$ cat src/rtl/reg_display_scanner.sv
// rtl/reg_display_scanner.sv - register-bank read scanner multiplexed onto a 4-digit common-anode 7-segment display
// Optional feature macro DP_MARK_EN adds an active-low dp output lit on the address digits.
module reg_display_scanner #(
   parameter int BIT_ADDR    = 3,
   parameter int BIT_DATO    = 4,
   parameter int REFRESH_DIV = 50000,
   parameter int SCAN_FRAMES = 100
) (
   input  logic                clk,
   input  logic                rst,
   input  logic                mode,
   input  logic [BIT_ADDR-1:0] sw_addrA,
   input  logic [BIT_ADDR-1:0] sw_addrB,
   output logic [BIT_ADDR-1:0] addrRa,
   output logic [BIT_ADDR-1:0] addrRb,
   input  logic [BIT_DATO-1:0] datOutRa,
   input  logic [BIT_DATO-1:0] datOutRb,
   output logic [3:0]          an,
   output logic [6:0]          seg
`ifdef DP_MARK_EN
   ,
   output logic                dp
`endif
);

   localparam int RW = $clog2(REFRESH_DIV + 1);
   localparam int FW = $clog2(SCAN_FRAMES + 1);
   localparam logic [RW-1:0]       REF_LAST   = RW'(REFRESH_DIV - 1);
   localparam logic [RW-1:0]       REF_ONE    = RW'(1);
   localparam logic [FW-1:0]       FRAME_LAST = FW'(SCAN_FRAMES - 1);
   localparam logic [FW-1:0]       FRAME_ONE  = FW'(1);
   localparam logic [BIT_ADDR-1:0] ADDR_ONE   = BIT_ADDR'(1);

   logic [RW-1:0]       refreshCnt;
   logic [FW-1:0]       frameCnt;
   logic [1:0]          digitIdx;
   logic [BIT_ADDR-1:0] scanPtr;
   logic [BIT_DATO-1:0] capA, capB;
   logic                modeQ;
   logic                tick, frameEnd, modeChg, scanStep;
   logic [3:0]          nibble;

   assign tick     = (refreshCnt == REF_LAST);
   assign frameEnd = tick && (digitIdx == 2'd3);
   assign modeChg  = (mode != modeQ);
   // A mode change restarts the frame count, so it also suppresses a step on that edge.
   assign scanStep = frameEnd && (frameCnt == FRAME_LAST) && mode && !modeChg;

   function automatic logic [6:0] hex7(input logic [3:0] v);
      case (v)
         4'h0: hex7 = 7'b1000000;
         4'h1: hex7 = 7'b1111001;
         4'h2: hex7 = 7'b0100100;
         4'h3: hex7 = 7'b0110000;
         4'h4: hex7 = 7'b0011001;
         4'h5: hex7 = 7'b0010010;
         4'h6: hex7 = 7'b0000010;
         4'h7: hex7 = 7'b1111000;
         4'h8: hex7 = 7'b0000000;
         4'h9: hex7 = 7'b0010000;
         4'hA: hex7 = 7'b0001000;
         4'hB: hex7 = 7'b0000011;
         4'hC: hex7 = 7'b1000110;
         4'hD: hex7 = 7'b0100001;
         4'hE: hex7 = 7'b0000110;
         default: hex7 = 7'b0001110;
      endcase
   endfunction

   always_comb begin
      nibble = 4'h0;
      case (digitIdx)
         2'd0: nibble = 4'(capB);
         2'd1: nibble = 4'(addrRb);
         2'd2: nibble = 4'(capA);
         default: nibble = 4'(addrRa);
      endcase
   end

   always_ff @(posedge clk) begin
      if (rst) begin
         refreshCnt <= '0;
         digitIdx   <= 2'd0;
         frameCnt   <= '0;
         scanPtr    <= '0;
         addrRa     <= '0;
         addrRb     <= '0;
         capA       <= '0;
         capB       <= '0;
         modeQ      <= mode;
         an         <= 4'b1111;
         seg        <= 7'b1111111;
`ifdef DP_MARK_EN
         dp         <= 1'b1;
`endif
      end else begin
         modeQ      <= mode;
         refreshCnt <= tick ? '0 : refreshCnt + REF_ONE;
         if (tick)
            digitIdx <= digitIdx + 2'd1;
         if (modeChg)
            frameCnt <= '0;
         else if (frameEnd)
            frameCnt <= (frameCnt == FRAME_LAST) ? '0 : frameCnt + FRAME_ONE;
         if (scanStep)
            scanPtr <= scanPtr + ADDR_ONE;
         if (mode) begin
            addrRa <= scanPtr;
            addrRb <= scanPtr + ADDR_ONE;
         end else begin
            addrRa <= sw_addrA;
            addrRb <= sw_addrB;
         end
         capA <= datOutRa;
         capB <= datOutRb;
         an   <= ~(4'b0001 << digitIdx);
         seg  <= hex7(nibble);
`ifdef DP_MARK_EN
         dp   <= ~digitIdx[0];
`endif
      end
   end

endmodule

$ cat config.mk
export PLATFORM = ihp-sg13g2
export DESIGN_NAME = reg_display_scanner
export DESIGN_NICKNAME = d
export VERILOG_FILES = /design/src/rtl/reg_display_scanner.sv
export SDC_FILE = /design/constraint.sdc
export NUM_CORES = 1
export LEC_CHECK = 0
export ABC_AREA = 1
export BUFFER_PORTS_ARGS = -buffer_cell sg13g2_buf_2
export CAP_MARGIN = 20
export CORE_ASPECT_RATIO = 1.5
export CORE_MARGIN = 20
export CORE_UTILIZATION = 40
export CTS_CLUSTER_SIZE = 6
export DETAILED_ROUTE_END_ITERATION = 10
export GPL_TIMING_DRIVEN = 0
export PLACE_DENSITY_LB_ADDON = 0.08
export SYNTH_ARGS = -nofsm -noshare
export SYNTH_HDL_FRONTEND = slang
export SYNTH_SLANG_ARGS = --single-unit
export TNS_END_PERCENT = 30
$ cat constraint.sdc
create_clock -name clk -period 2.34 [get_ports clk]
set_input_delay 0.351 -clock clk [delete_from_list [all_inputs] [get_ports clk]]
set_output_delay 0.351 -clock clk [all_outputs]
set_load 0.03 [all_outputs]
== Word level (Yosys, flattened, before mapping) ==
Memory sizes are Yosys's and may differ from the RTL's. A register that Yosys moved wholly into a read port is not among the register bits.
Index checks and enable logic that the tools add are counted.

* Output and inout port bits: 17
* ROM bits: 112
* Memories: 1
* Flip-flop bits (word level): 47

{| class="wikitable"
|+ Memories
! name !! depth !! bits a word !! read ports !! clocked after memory_dff !! write ports !! line !! text
|-
| (no name shown) || 16 || 7 || 1 || 1 || 0 || 50 || <nowiki>case (v)</nowiki>
|}

* Reduce and logical (&&, ||, !) cells: 8
* Add/subtract/negate cells: 4
* Bitwise logic cells: 1
* Multiplexer cells: 4
* Equality and inequality tests: 6
* Shift-type cells: 1

{| class="wikitable"
|+ Operator list
! kind !! count
|-
| adder 16 x 1 -> 16 bit (second input constant) || 1
|-
| equality test 16 bit (second input constant) || 1
|-
| one-hot mux 4 bit (3 select lines) || 1
|-
| adder 7 x 1 -> 7 bit (second input constant) || 1
|-
| equality test 7 bit (second input constant) || 1
|-
| two-way mux 7 bit || 1
|-
| two-way mux 3 bit || 2
|-
| equality test 2 bit (second input constant) || 2
|-
| logical AND 1 bit || 4
|-
| NOT 4 bit || 1
|-
| OR reduction 2 bit || 2
|-
| << shifter 1 x 2 -> 4 bit (first input constant) || 1
|-
| adder 3 x 1 -> 3 bit (second input constant) || 1
|-
| adder 2 x 1 -> 2 bit (second input constant) || 1
|-
| equality test 2 x 1 -> 1 bit (second input constant) || 1
|-
| logical NOT 2 bit || 1
|-
| logical NOT 1 bit || 1
|-
| != test 1 bit || 1
|}

== Longest topological paths before layout ==
Gate-level depths: netlist of run 1.

* Word-level depth: 5
* Mapped depth: 10
* Mapped depth without buffers: 9

== Worst setup path before layout of run 1 ==
Ideal clock, no wire load.

* Kind: reg2reg
* Start: register refreshCnt[0]
* End: register refreshCnt[15]
* Arrival time: 1.114 ns
* Cell stages (with the launch flop): 10
* Path slack: 1.107 ns
* Required time: 2.221 ns
* Setup time: 0.119 ns
* Cell sequence: dfrbpq_1 > nand2_2 > nor3_2 > nand4_1 > nor3_2 > nand3_1 > nor3_2 > nand2_2 > nand2b_2 > nor2b_2

* Longest elaborated chain between the ends: 2
* Elaborated cells on any way between the ends: 3
* Those cells by class: add/sub (1); eq/ne (1); reduce/logical (1)

{| class="wikitable"
|+ Ends and longest elaborated chain
! what !! line !! text
|-
| start, declared || 34 || <nowiki>logic [RW-1:0] refreshCnt;</nowiki>
|-
| start signal, assigned || 98 || <nowiki>refreshCnt <= tick ? '0 : refreshCnt + REF_ONE;</nowiki>
|-
| parallel branches: the longest is 2 deep, another holds adder 16 x 1 -> 16 bit || n/a ||
|}

Parallel ways; which one is timed is not known.
A chain may end at the register's enable or synchronous reset.

== Worst setup path in the final report of run 1 ==
* Start: register refreshCnt[0]
* End: register refreshCnt[5]

Same word-level chain as after synthesis.

==> results of run 1 <==
placed cells by master, fill, tap and decap left out:
cell,n
buf_1,13
a221oi_1,1
dfrbpq_1,54
o21ai_1,12
and2_1,1
nor2_1,30
nor2b_1,13
nor2b_2,1
tiehi,54
nand2_1,41
nand3b_1,4
a22oi_1,4
xor2_1,2
and3_1,2
nand4_1,5
nor4_1,2
nand2_2,2
inv_1,34
xnor2_1,6
a21oi_1,19
nor2_2,1
nand2b_1,2
nand3_1,12
nor3_1,21
buf_2,32
buf_4,9
nor3_2,3
nand2b_2,1
where the power goes:
part | total (W) | switching (W) | internal (W)
logic | 0.0000895 | 0.0000586 | 0.0000309
registers | 0.00126 | 0.00000590 | 0.00126
clock network | 0.000336 | 0.000191 | 0.000144
how the worst min path moves through the flow:
stage                     slack, ps            end          start
final                           210          modeQ           mode
after CTS                       200          modeQ           mode
after global placement          270    frameCnt[1]    frameCnt[1]
after global routing            190          modeQ           mode
after detailed placement        280    frameCnt[1]    frameCnt[1]
after floorplan                 260  refreshCnt[0]  refreshCnt[0]
through the flow:
stage               hold WS, ps  worst slack (ps)
floorplan                   258              1110
global placement            274               875
detailed placement          277               859
CTS                         200               836
global route                185               685
finish                      212               869
sequential cells by signal, indices dropped and copies added (netlist names):
register	flops
addrRa	3
capB	4
frameCnt	7
digitIdx	2
refreshCnt	16
an	4
modeQ	1
capA	4
scanPtr	3
seg	7
addrRb	3
worst register-to-register path: cells and delay by family (launching register included):
family | cells | stage delay, ps
DFF | 1 | 210
buffers and inverters | 5 | 540
and+or+nand+nor | 6 | 600
cell type report:
| type | count | area [sq um] |
|---|---|---|
| fill | 662 | 5420 |
| inverter | 32 | 174 |
| clock inverter | 2 | 10.9 |
| multi-input combinational | 185 | 1680 |
| sequential | 54 | 2650 |
| tie | 54 | 392 |
| timing repair buffer | 38 | 334 |
| buffer | 7 | 50.8 |
| clock buffer | 9 | 131 |
cell families (layout without fill, tap and decap cells):
logic type / after synthesis / after routing / share of synthesized area, %
other: 1 / 54 / 0.159
buffers and inverters: 39 / 88 / 4.94
AND/OR/NAND/NOR: 141 / 141 / 26.8
AO/OA/AOI/OAI: 36 / 36 / 7.45
flip-flops: 54 / 54 / 58.1
XOR/XNOR: 8 / 8 / 2.55
per-layer routing:
layer | part of all wire (%) | track usage (%) | up-vias
Metal1 | - | - | 1103
Metal2 | 60 | 13.5 | 795
Metal3 | 39 | 6.69 | 22
Metal4 | 0.97 | 0 | 2
Metal5 | 0.085 | 0 | -
==> run metrics, run 1 <==
Buf/Inv on CP 5; TritonCTS clock tree built; crit path capture refreshCnt[5]; post-DP HPWL 5590 um; synth top area cells dfrbpq_1, nand2_1, nor2_1, nor3_1, inv_1; port bufs 32; final hold violation count 0; global-route wire length before repair 11400 um; # H-tree levels 3; crit share post-route 62.8%; setup_tns 0 ps; # diodes 0; Post-Synthesis Cells 279; IO Count 34; max-fanout violation count 0; Syn Area/Cell 16.3 sq um; Slew Limit Fails 0; sequential area share after synthesis 58.1%; DR DRC count 0; die height 171 um; share of cells above drive strength 1 12.9%; DP Cell Count 370; critical path type register to register; maxcap violations 0; CP Depth 11; Clock Latency Late Sink 240 ps; largest net degree at the start of global routing 9; Final GP Congestion 0.504; Tap Count 0; total wire length 7090 um; CP Cell Sequence nand2_2, nor3_2, inv_1, nor2_1, nand2_1, inv_1, nor2_1, inv_1, buf_1, buf_1, nor3_1; cell with the most instances after synthesis dfrbpq_1; Metal4 WL 69 um; fin area 5410 sq um; post-synth top area cell dfrbpq_1; die width 127 um; grt total ovfl 0; Resize count post-CTS 0; Post-Syn Area 4550 sq um; hold-critical path depth 1; post-layout util 50.0%; R2R depth 11; Slew headroom 80.9%; Reg2Reg Launch Point refreshCnt[0]; worst vdd ir 3.24 mV; slowest CP cell dfrbpq_1; CP Launch Type register; final number of setup-violating endpoints 0; Overall Global Routing Usage 4.84%; clk_skew 4.68 ps; 1st-iter DRT viols 76; delay-heaviest family, CP simple AND/OR/NAND/NOR gates; core area 10800 sq um; status finished, final reports clean; Yosys top cell area share 58.1%; Routed WL per cell 18.6 um; RSZ-0062 raised after global routing false; synth unique cells 26; clock sinks 54; Non-Filler Instances 381; total CTS buffers 9; power density cells 312 nW/um^2; Leak Pwr 353 nW; WP data arrival 1590 ps; r2r setup slk 870 ps; fin nets 398; CP dominant cell by count inv_1; Pre-antenna DRT Iters 4; synth warn 1; clock root buffer buf_4; CP Capture Type register; starting density of the core 42.0%; cts-stage hold buffer count 0; Layout area overhead 18.9%; Worst setup startpoint refreshCnt[0]; Tot Pwr 0.00169 W; ys flop type dfrbpq_1; Synth Register Bits 54; die area 21700 sq um; initial antenna violation count 0; ANT nets after route 0; DR vias 1922; Hold Path Class primary input to register; Metal3 wire length 2760 um; Worst-Margin Slew 478 ps; Longest Clk Path Bufs 2; CP max stage delay 210 ps; Worst Path Required 2460 ps; row count 33; min cycle time layout 1470 ps; Post CTS Setup Buffer Count 0; drt via density 5.04; Clock transition at path regs 50 ps; Max Freq 0.680 GHz; placed standard-cell area 5270 sq um; number of global-route vias before repair 1882; CP max FO 8; Critical R2R Capture refreshCnt[5]; commonest cells in the netlist dfrbpq_1, nand2_1, inv_1; wl on Metal2 4250 um
Note: power is estimated with default switching activity, not from simulation.
==> run 2: changes to the inputs <==
- clock period: 2.34 -> 1.45 ns (I/O delays scaled with it)
==> run 2 against run 1 <==
Effect of this change: total power up 62%; utilization up 0.89 points; die area unchanged; sequential share of layout area down 0.82 points; worst hold slack worse by 130 ps; via count up 0.47%; cell count up 2.1%; final area up 1.8%; setup slack worse by 860 ps; global-route usage about the same; non-clock buffer count up 8; first-iteration DRC count down 16%; largest power group unchanged.
==> run metrics, run 2 (same netlist as run 1, synthesis figures left out) <==
status finished, final reports clean (unchanged); Biggest register refreshCnt (unchanged); min cycle time layout 1440 ps (was 1470 ps); grt total ovfl 0 (unchanged); die area 21700 sq um (unchanged); Pint 0.00231 W (was 0.00143 W); placed standard-cell area 5270 sq um (unchanged); r2r setup slk 9 ps (was 870 ps); Layout area overhead 21.0% (was 18.9%); max-fanout violation count 0 (unchanged); total CTS buffers 9 (unchanged); Routed WL per cell 18.4 um (was 18.6 um); initial antenna violation count 0 (unchanged); cts-stage hold buffer count 0 (unchanged); Slew headroom 88.8% (was 80.9%); Slew Limit Fails 0 (unchanged); CP Capture Type register (unchanged); die height 171 um (unchanged); setup_tns 0 ps (unchanged); Clock Latency Late Sink 240 ps (about the same); Top Registers refreshCnt: 16 flops, frameCnt: 7 flops, seg: 7 flops (unchanged); CP Launch Type register (unchanged); clk_skew 5.59 ps (was 4.68 ps); fill cell count 651 (was 662); power density cells 495 nW/um^2 (was 312 nW/um^2); busiest layer in global routing Metal2 (unchanged); Sw Share 15.2% (was 15.1%); post-DP HPWL 5590 um (unchanged); port bufs 32 (unchanged); Pre-antenna DRT Iters 4 (unchanged); Min Hold Slack 80.2 ps (was 212 ps); TritonCTS clock tree built (unchanged); fin area 5510 sq um (was 5410 sq um); Clock power frac 19.9% (about the same); Leak Pwr 349 nW (was 353 nW); Hold Path Class primary input to register (unchanged); Reg2Reg Launch Point refreshCnt[0] (unchanged); die width 127 um (unchanged); CP max FO 4 (was 8); combinational fraction of design power 5.4% (was 5.3%); core area 10800 sq um (unchanged); Hold Crit Start mode (unchanged); Worst setup startpoint refreshCnt[0] (unchanged); Longest Clk Path Bufs 2 (unchanged); Tot Pwr 0.00273 W (was 0.00169 W); # H-tree levels 3 (unchanged); Final GP Congestion 0.504 (unchanged); starting density of the core 42.0% (unchanged); Worst-Margin Slew 282 ps (was 478 ps); NetSw 0.000414 W (was 0.000256 W); critical path type register to register (unchanged); clock root buffer buf_4 (unchanged); row count 33 (unchanged); Clock transition at path regs 50 ps (about the same); most frequent cells in the layout tiehi, dfrbpq_1, nand2_1, inv_1, buf_2 (was dfrbpq_1, tiehi, nand2_1, inv_1, buf_2); worst vdd ir 4.76 mV (was 3.24 mV); crit share post-route 99.4% (was 62.8%); fin nets 406 (was 398); GR Layer Usage Metal4 0% (unchanged); 1st-iter DRT viols 64 (was 76); commonest non-fill, non-tap cell in the layout tiehi; drt via density 4.96 (was 5.04); total wire length 7150 um (was 7090 um); final hold violation count 0 (unchanged); grt Metal3 use 6.70% (was 6.69%); sequential share of power 74.7% (was 74.8%); number of flip-flops in the largest register 16 (unchanged); Worst Path Required 1570 ps (was 2460 ps); RSZ-0062 raised after global routing true (was false); DR DRC count 0 (unchanged); final number of setup-violating endpoints 0 (unchanged); number of global-route vias before repair 1882 (unchanged); DR vias 1931 (was 1922); Max Freq 0.694 GHz (was 0.680 GHz); # diodes 0 (unchanged); Overall Global Routing Usage 4.85% (was 4.84%); Metal2 capacity usage during global routing 13.5% (unchanged); clock sinks 54 (unchanged); WP data arrival 1560 ps (was 1590 ps); share of cells above drive strength 1 14.7% (was 12.9%); Tap Count 0 (unchanged); maxcap violations 0 (unchanged); IO Count 34 (unchanged); ANT nets after route 0 (unchanged); global-route wire length before repair 11400 um (unchanged); largest net degree at the start of global routing 9 (unchanged)
[run 2: path summary, 6_finish.rpt]
path                    endpoint  cells after the start
hold / removal             modeQ                      1
setup reg to reg  refreshCnt[15]                      9
setup / recovery  refreshCnt[15]                      9
hold reg to reg    refreshCnt[0]                      1
[run 2: area by class of cell]
| class | instances | area [sq um] | share of cell area, % |
|---|---|---|---|
| multi-input combinational | 185 | 1700 | 30.9 |
| sequential | 54 | 2650 | 48.0 |
| clock inverter | 2 | 10.9 | 0.198 |
| timing repair buffer | 46 | 401 | 7.28 |
| tie | 54 | 392 | 7.11 |
| buffer | 7 | 52.6 | 0.955 |
| inverter | 32 | 174 | 3.16 |
| clock buffer | 9 | 131 | 2.37 |
[run 2: what timing repair did]
action / in CTS / in global routing
pin swaps: 0 / 6
gates resized for setup: 3 / 6
cloned: 0 / 0
setup endpoints to repair: 15 / 22
setup buffers: 0 / 8
[run 2: power groups by stage]
stage / registers [W] / logic (W) / clock network, W
2_1_floorplan: 0.00209 / 0.0000685 / 0
3_3_place_gp: 0.00207 / 0.000140 / 0
3_5_place_dp: 0.00207 / 0.000145 / 0
4_1_cts: 0.00204 / 0.000146 / 0.000574
5_1_grt: 0.00204 / 0.000166 / 0.000631
6_report: 0.00204 / 0.000147 / 0.000542
[run 2: per-stage QoR]
| step | cells | setup WS [ps] | util, % |
|---|---|---|---|
| 3_5_place_dp | 370 | -30.9 | 48.7 |
| 2_1_floorplan | 332 | 217 | - |
| 6_report | 389 | 8.59 | 50.8 |
| 4_1_cts | 381 | -8.59 | 50.1 |
| 3_3_place_gp | 364 | -15.1 | 48.3 |
| 5_1_grt | 389 | -107 | 50.8 |
[run 2: critical path, cell delays in order (launching register included)]
cell	delay, ps
dfrbpq_2	210
nand2_2	70
nor3_2	140
nand4_1	210
nor3_2	150
nand3_1	170
nor3_2	180
nand2_2	80
nand2b_2	30
nor2b_2	90
[run 2: layer usage]
metal	wire [um]	vias to the layer above	part of all wire, %
Metal1	-	1120	-
Metal2	4300	792	60
Metal3	2770	19	39
Metal4	71	0	0.99
Metal5	0	-	0
==> run 3: changes to the inputs <==
- CORE_ASPECT_RATIO: 1.5 -> unset
==> run 3 against run 2 <==
Effect of this change: maximum frequency up 0.84%; setup slack better by 12 ps; worst hold slack worse by 5.2 ps; critical endpoint unchanged; largest power group unchanged; highest routed layer unchanged.
==> run metrics, run 3 (same netlist as run 1, synthesis figures left out) <==
fin area 5580 sq um (was 5510 sq um); FF/Latch Area 2650 sq um (about the same); fin nets 412 (was 406); min cycle time layout 1430 ps (was 1440 ps); total wire length 7260 um (was 7150 um); Biggest register refreshCnt (unchanged); crit share post-route 98.6% (was 99.4%); Overall Global Routing Usage 4.78% (was 4.85%); slowest CP cell dfrbpq_2 (unchanged); ANT nets after route 0 (unchanged); # diodes 0 (unchanged); final hold violation count 0 (unchanged); DP Cell Count 370 (unchanged); Routed WL per cell 18.4 um (about the same); clock root buffer buf_4 (unchanged); CP Cell Sequence nand2_2, nor3_2, nand4_1, buf_2, nor3_2, nand3_1, nor3_2, nand2_2, nand2b_2, nor2b_2 (was nand2_2, nor3_2, nand4_1, nor3_2, nand3_1, nor3_2, nand2_2, nand2b_2, nor2b_2); Multi-input gate area 1720 sq um (was 1700 sq um); grt total ovfl 0 (unchanged); Slew headroom 88.8% (about the same); power density cells 490 nW/um^2 (was 495 nW/um^2); most frequent cells in the layout tiehi, dfrbpq_1, nand2_1, inv_1, buf_2 (unchanged); 1st-iter DRT viols 84 (was 64); starting density of the core 42.1% (was 42.0%); die area 21500 sq um (was 21700 sq um); number of flip-flops in the largest register 16 (unchanged); commonest non-fill, non-tap cell in the layout tiehi (unchanged); Non-Filler Instances 395 (was 389); Max Freq 0.700 GHz (was 0.694 GHz); drt via density 5.07 (was 4.96); Clock Latency Late Sink 240 ps (about the same); IO Count 34 (unchanged); worst vdd ir 4.28 mV (was 4.76 mV); Worst Path Required 1570 ps (about the same); die height 147 um (was 171 um); port bufs 32 (unchanged); Slew Limit Fails 0 (unchanged); number of global-route vias before repair 2032 (was 1882); R2R depth 10 (was 9); Tap Count 0 (unchanged); # H-tree levels 3 (unchanged); Leak Pwr 344 nW (was 349 nW); die width 147 um (was 127 um); fill cell count 651 (unchanged); TritonCTS clock tree built (unchanged); Layout area overhead 22.5% (was 21.0%); status finished, final reports clean (unchanged); largest net degree at the start of global routing 9 (unchanged); Clock transition at path regs 50 ps (about the same); CP max FO 4 (unchanged); row count 27 (was 33); Longest Clk Path Bufs 2 (unchanged); DR vias 2003 (was 1931); placed standard-cell area 5270 sq um (unchanged); final number of setup-violating endpoints 0 (unchanged); Pre-antenna DRT Iters 4 (unchanged); critical path type register to register (unchanged); WP data arrival 1550 ps (was 1560 ps); Hold Path Class primary input to register (unchanged); clock sinks 54 (unchanged); CP Launch Type register (unchanged); core area 10800 sq um (about the same); maxcap violations 0 (unchanged); global-route wire length before repair 11500 um (was 11400 um); initial antenna violation count 0 (unchanged); post-DP HPWL 5500 um (was 5590 um); clk_skew 4.31 ps (was 5.59 ps); share of cells above drive strength 1 15.4% (was 14.7%); total CTS buffers 9 (unchanged); hold-critical path depth 1 (unchanged); CP Capture Type register (unchanged); CP dominant cell by count nor3_2 (unchanged); Worst-Margin Slew 280 ps (was 282 ps); Final GP Congestion 0.481 (was 0.504); DR DRC count 0 (unchanged); Top Registers refreshCnt: 16 flops, frameCnt: 7 flops, seg: 7 flops (unchanged); max-fanout violation count 0 (unchanged); CP max stage delay 200 ps (was 210 ps); RSZ-0062 raised after global routing true (unchanged)
==> run 3: cell count changes in the layout (fill, tap and decap cells not counted) <==
cell      change
buf_1         +5
buf_4         +1
dfrbpq_1      -1
dfrbpq_2      +1
nand2_1       +1
nand2_2       -1
nor2_1        -2
nor2_2        +2
nor4_1        -1
nor4_2        +1
==> run 3: final timing paths <==
path	slack (ps)	endpoint	from
max reg2reg	20	refreshCnt[15]	refreshCnt[0]
max	20	refreshCnt[15]	refreshCnt[0]
min	70	modeQ	mode
min reg2reg	270	refreshCnt[0]	refreshCnt[0]
==> run 3: area by class of cell <==
type	count	share of cell area, %
Buffer	7	0.911
Clock buffer	9	2.34
Clock inverter	2	0.195
Inverter	32	3.12
Multi-Input combinational cell	185	30.8
Sequential cell	54	47.5
Tie cell	54	7.03
Timing Repair Buffer	52	8.13
==> run 3: per-layer routing <==
layer	routed length (um)	part of all wire (%)	GRT usage, %
Metal2	3930	54	11.9
Metal3	3270	45	7.71
Metal4	53	0.73	0
Metal5	0	0	0
==> run 3: power breakdown <==
part | internal (W) | total, W | switching (W)
logic | 0.0000537 | 0.000150 | 0.0000965
clock network | 0.000233 | 0.000540 | 0.000307
registers | 0.00203 | 0.00204 | 0.00000988
total | 0.00232 | 0.00273 | 0.000413
==> run 3: repair_timing <==
action / in CTS / in global routing
setup buffers: 0 / 14
gates cloned: 0 / 0
gates resized for setup: 2 / 9
hold buffers: 0 / 0
pin swaps: 0 / 8
endpoints found under the setup margin: 12 / 25
==> run 3: per-stage QoR <==
step | setup TNS, ps | power (W) | utilization, % | setup WS, ps | hold WS (ps)
5_1_grt | -174 | 0.00284 | 51.5 | -81.2 | 39.6
2_1_floorplan | 0 | 0.00216 | - | 217 | 250
3_5_place_dp | -55.2 | 0.00221 | 48.7 | -14.1 | 275
4_1_cts | 0 | 0.00276 | 50.1 | 3.00 | 57.9
3_3_place_gp | 0 | 0.00221 | 48.3 | 20.2 | 269
6_report | 0 | 0.00273 | 51.5 | 20.6 | 75.0
==> run 3: critical path, delay by kind of cell, from the launching register on <==
kind	cells	cell delay, ps
simple gates	9	990
flops	1	200
buf+inv	1	110
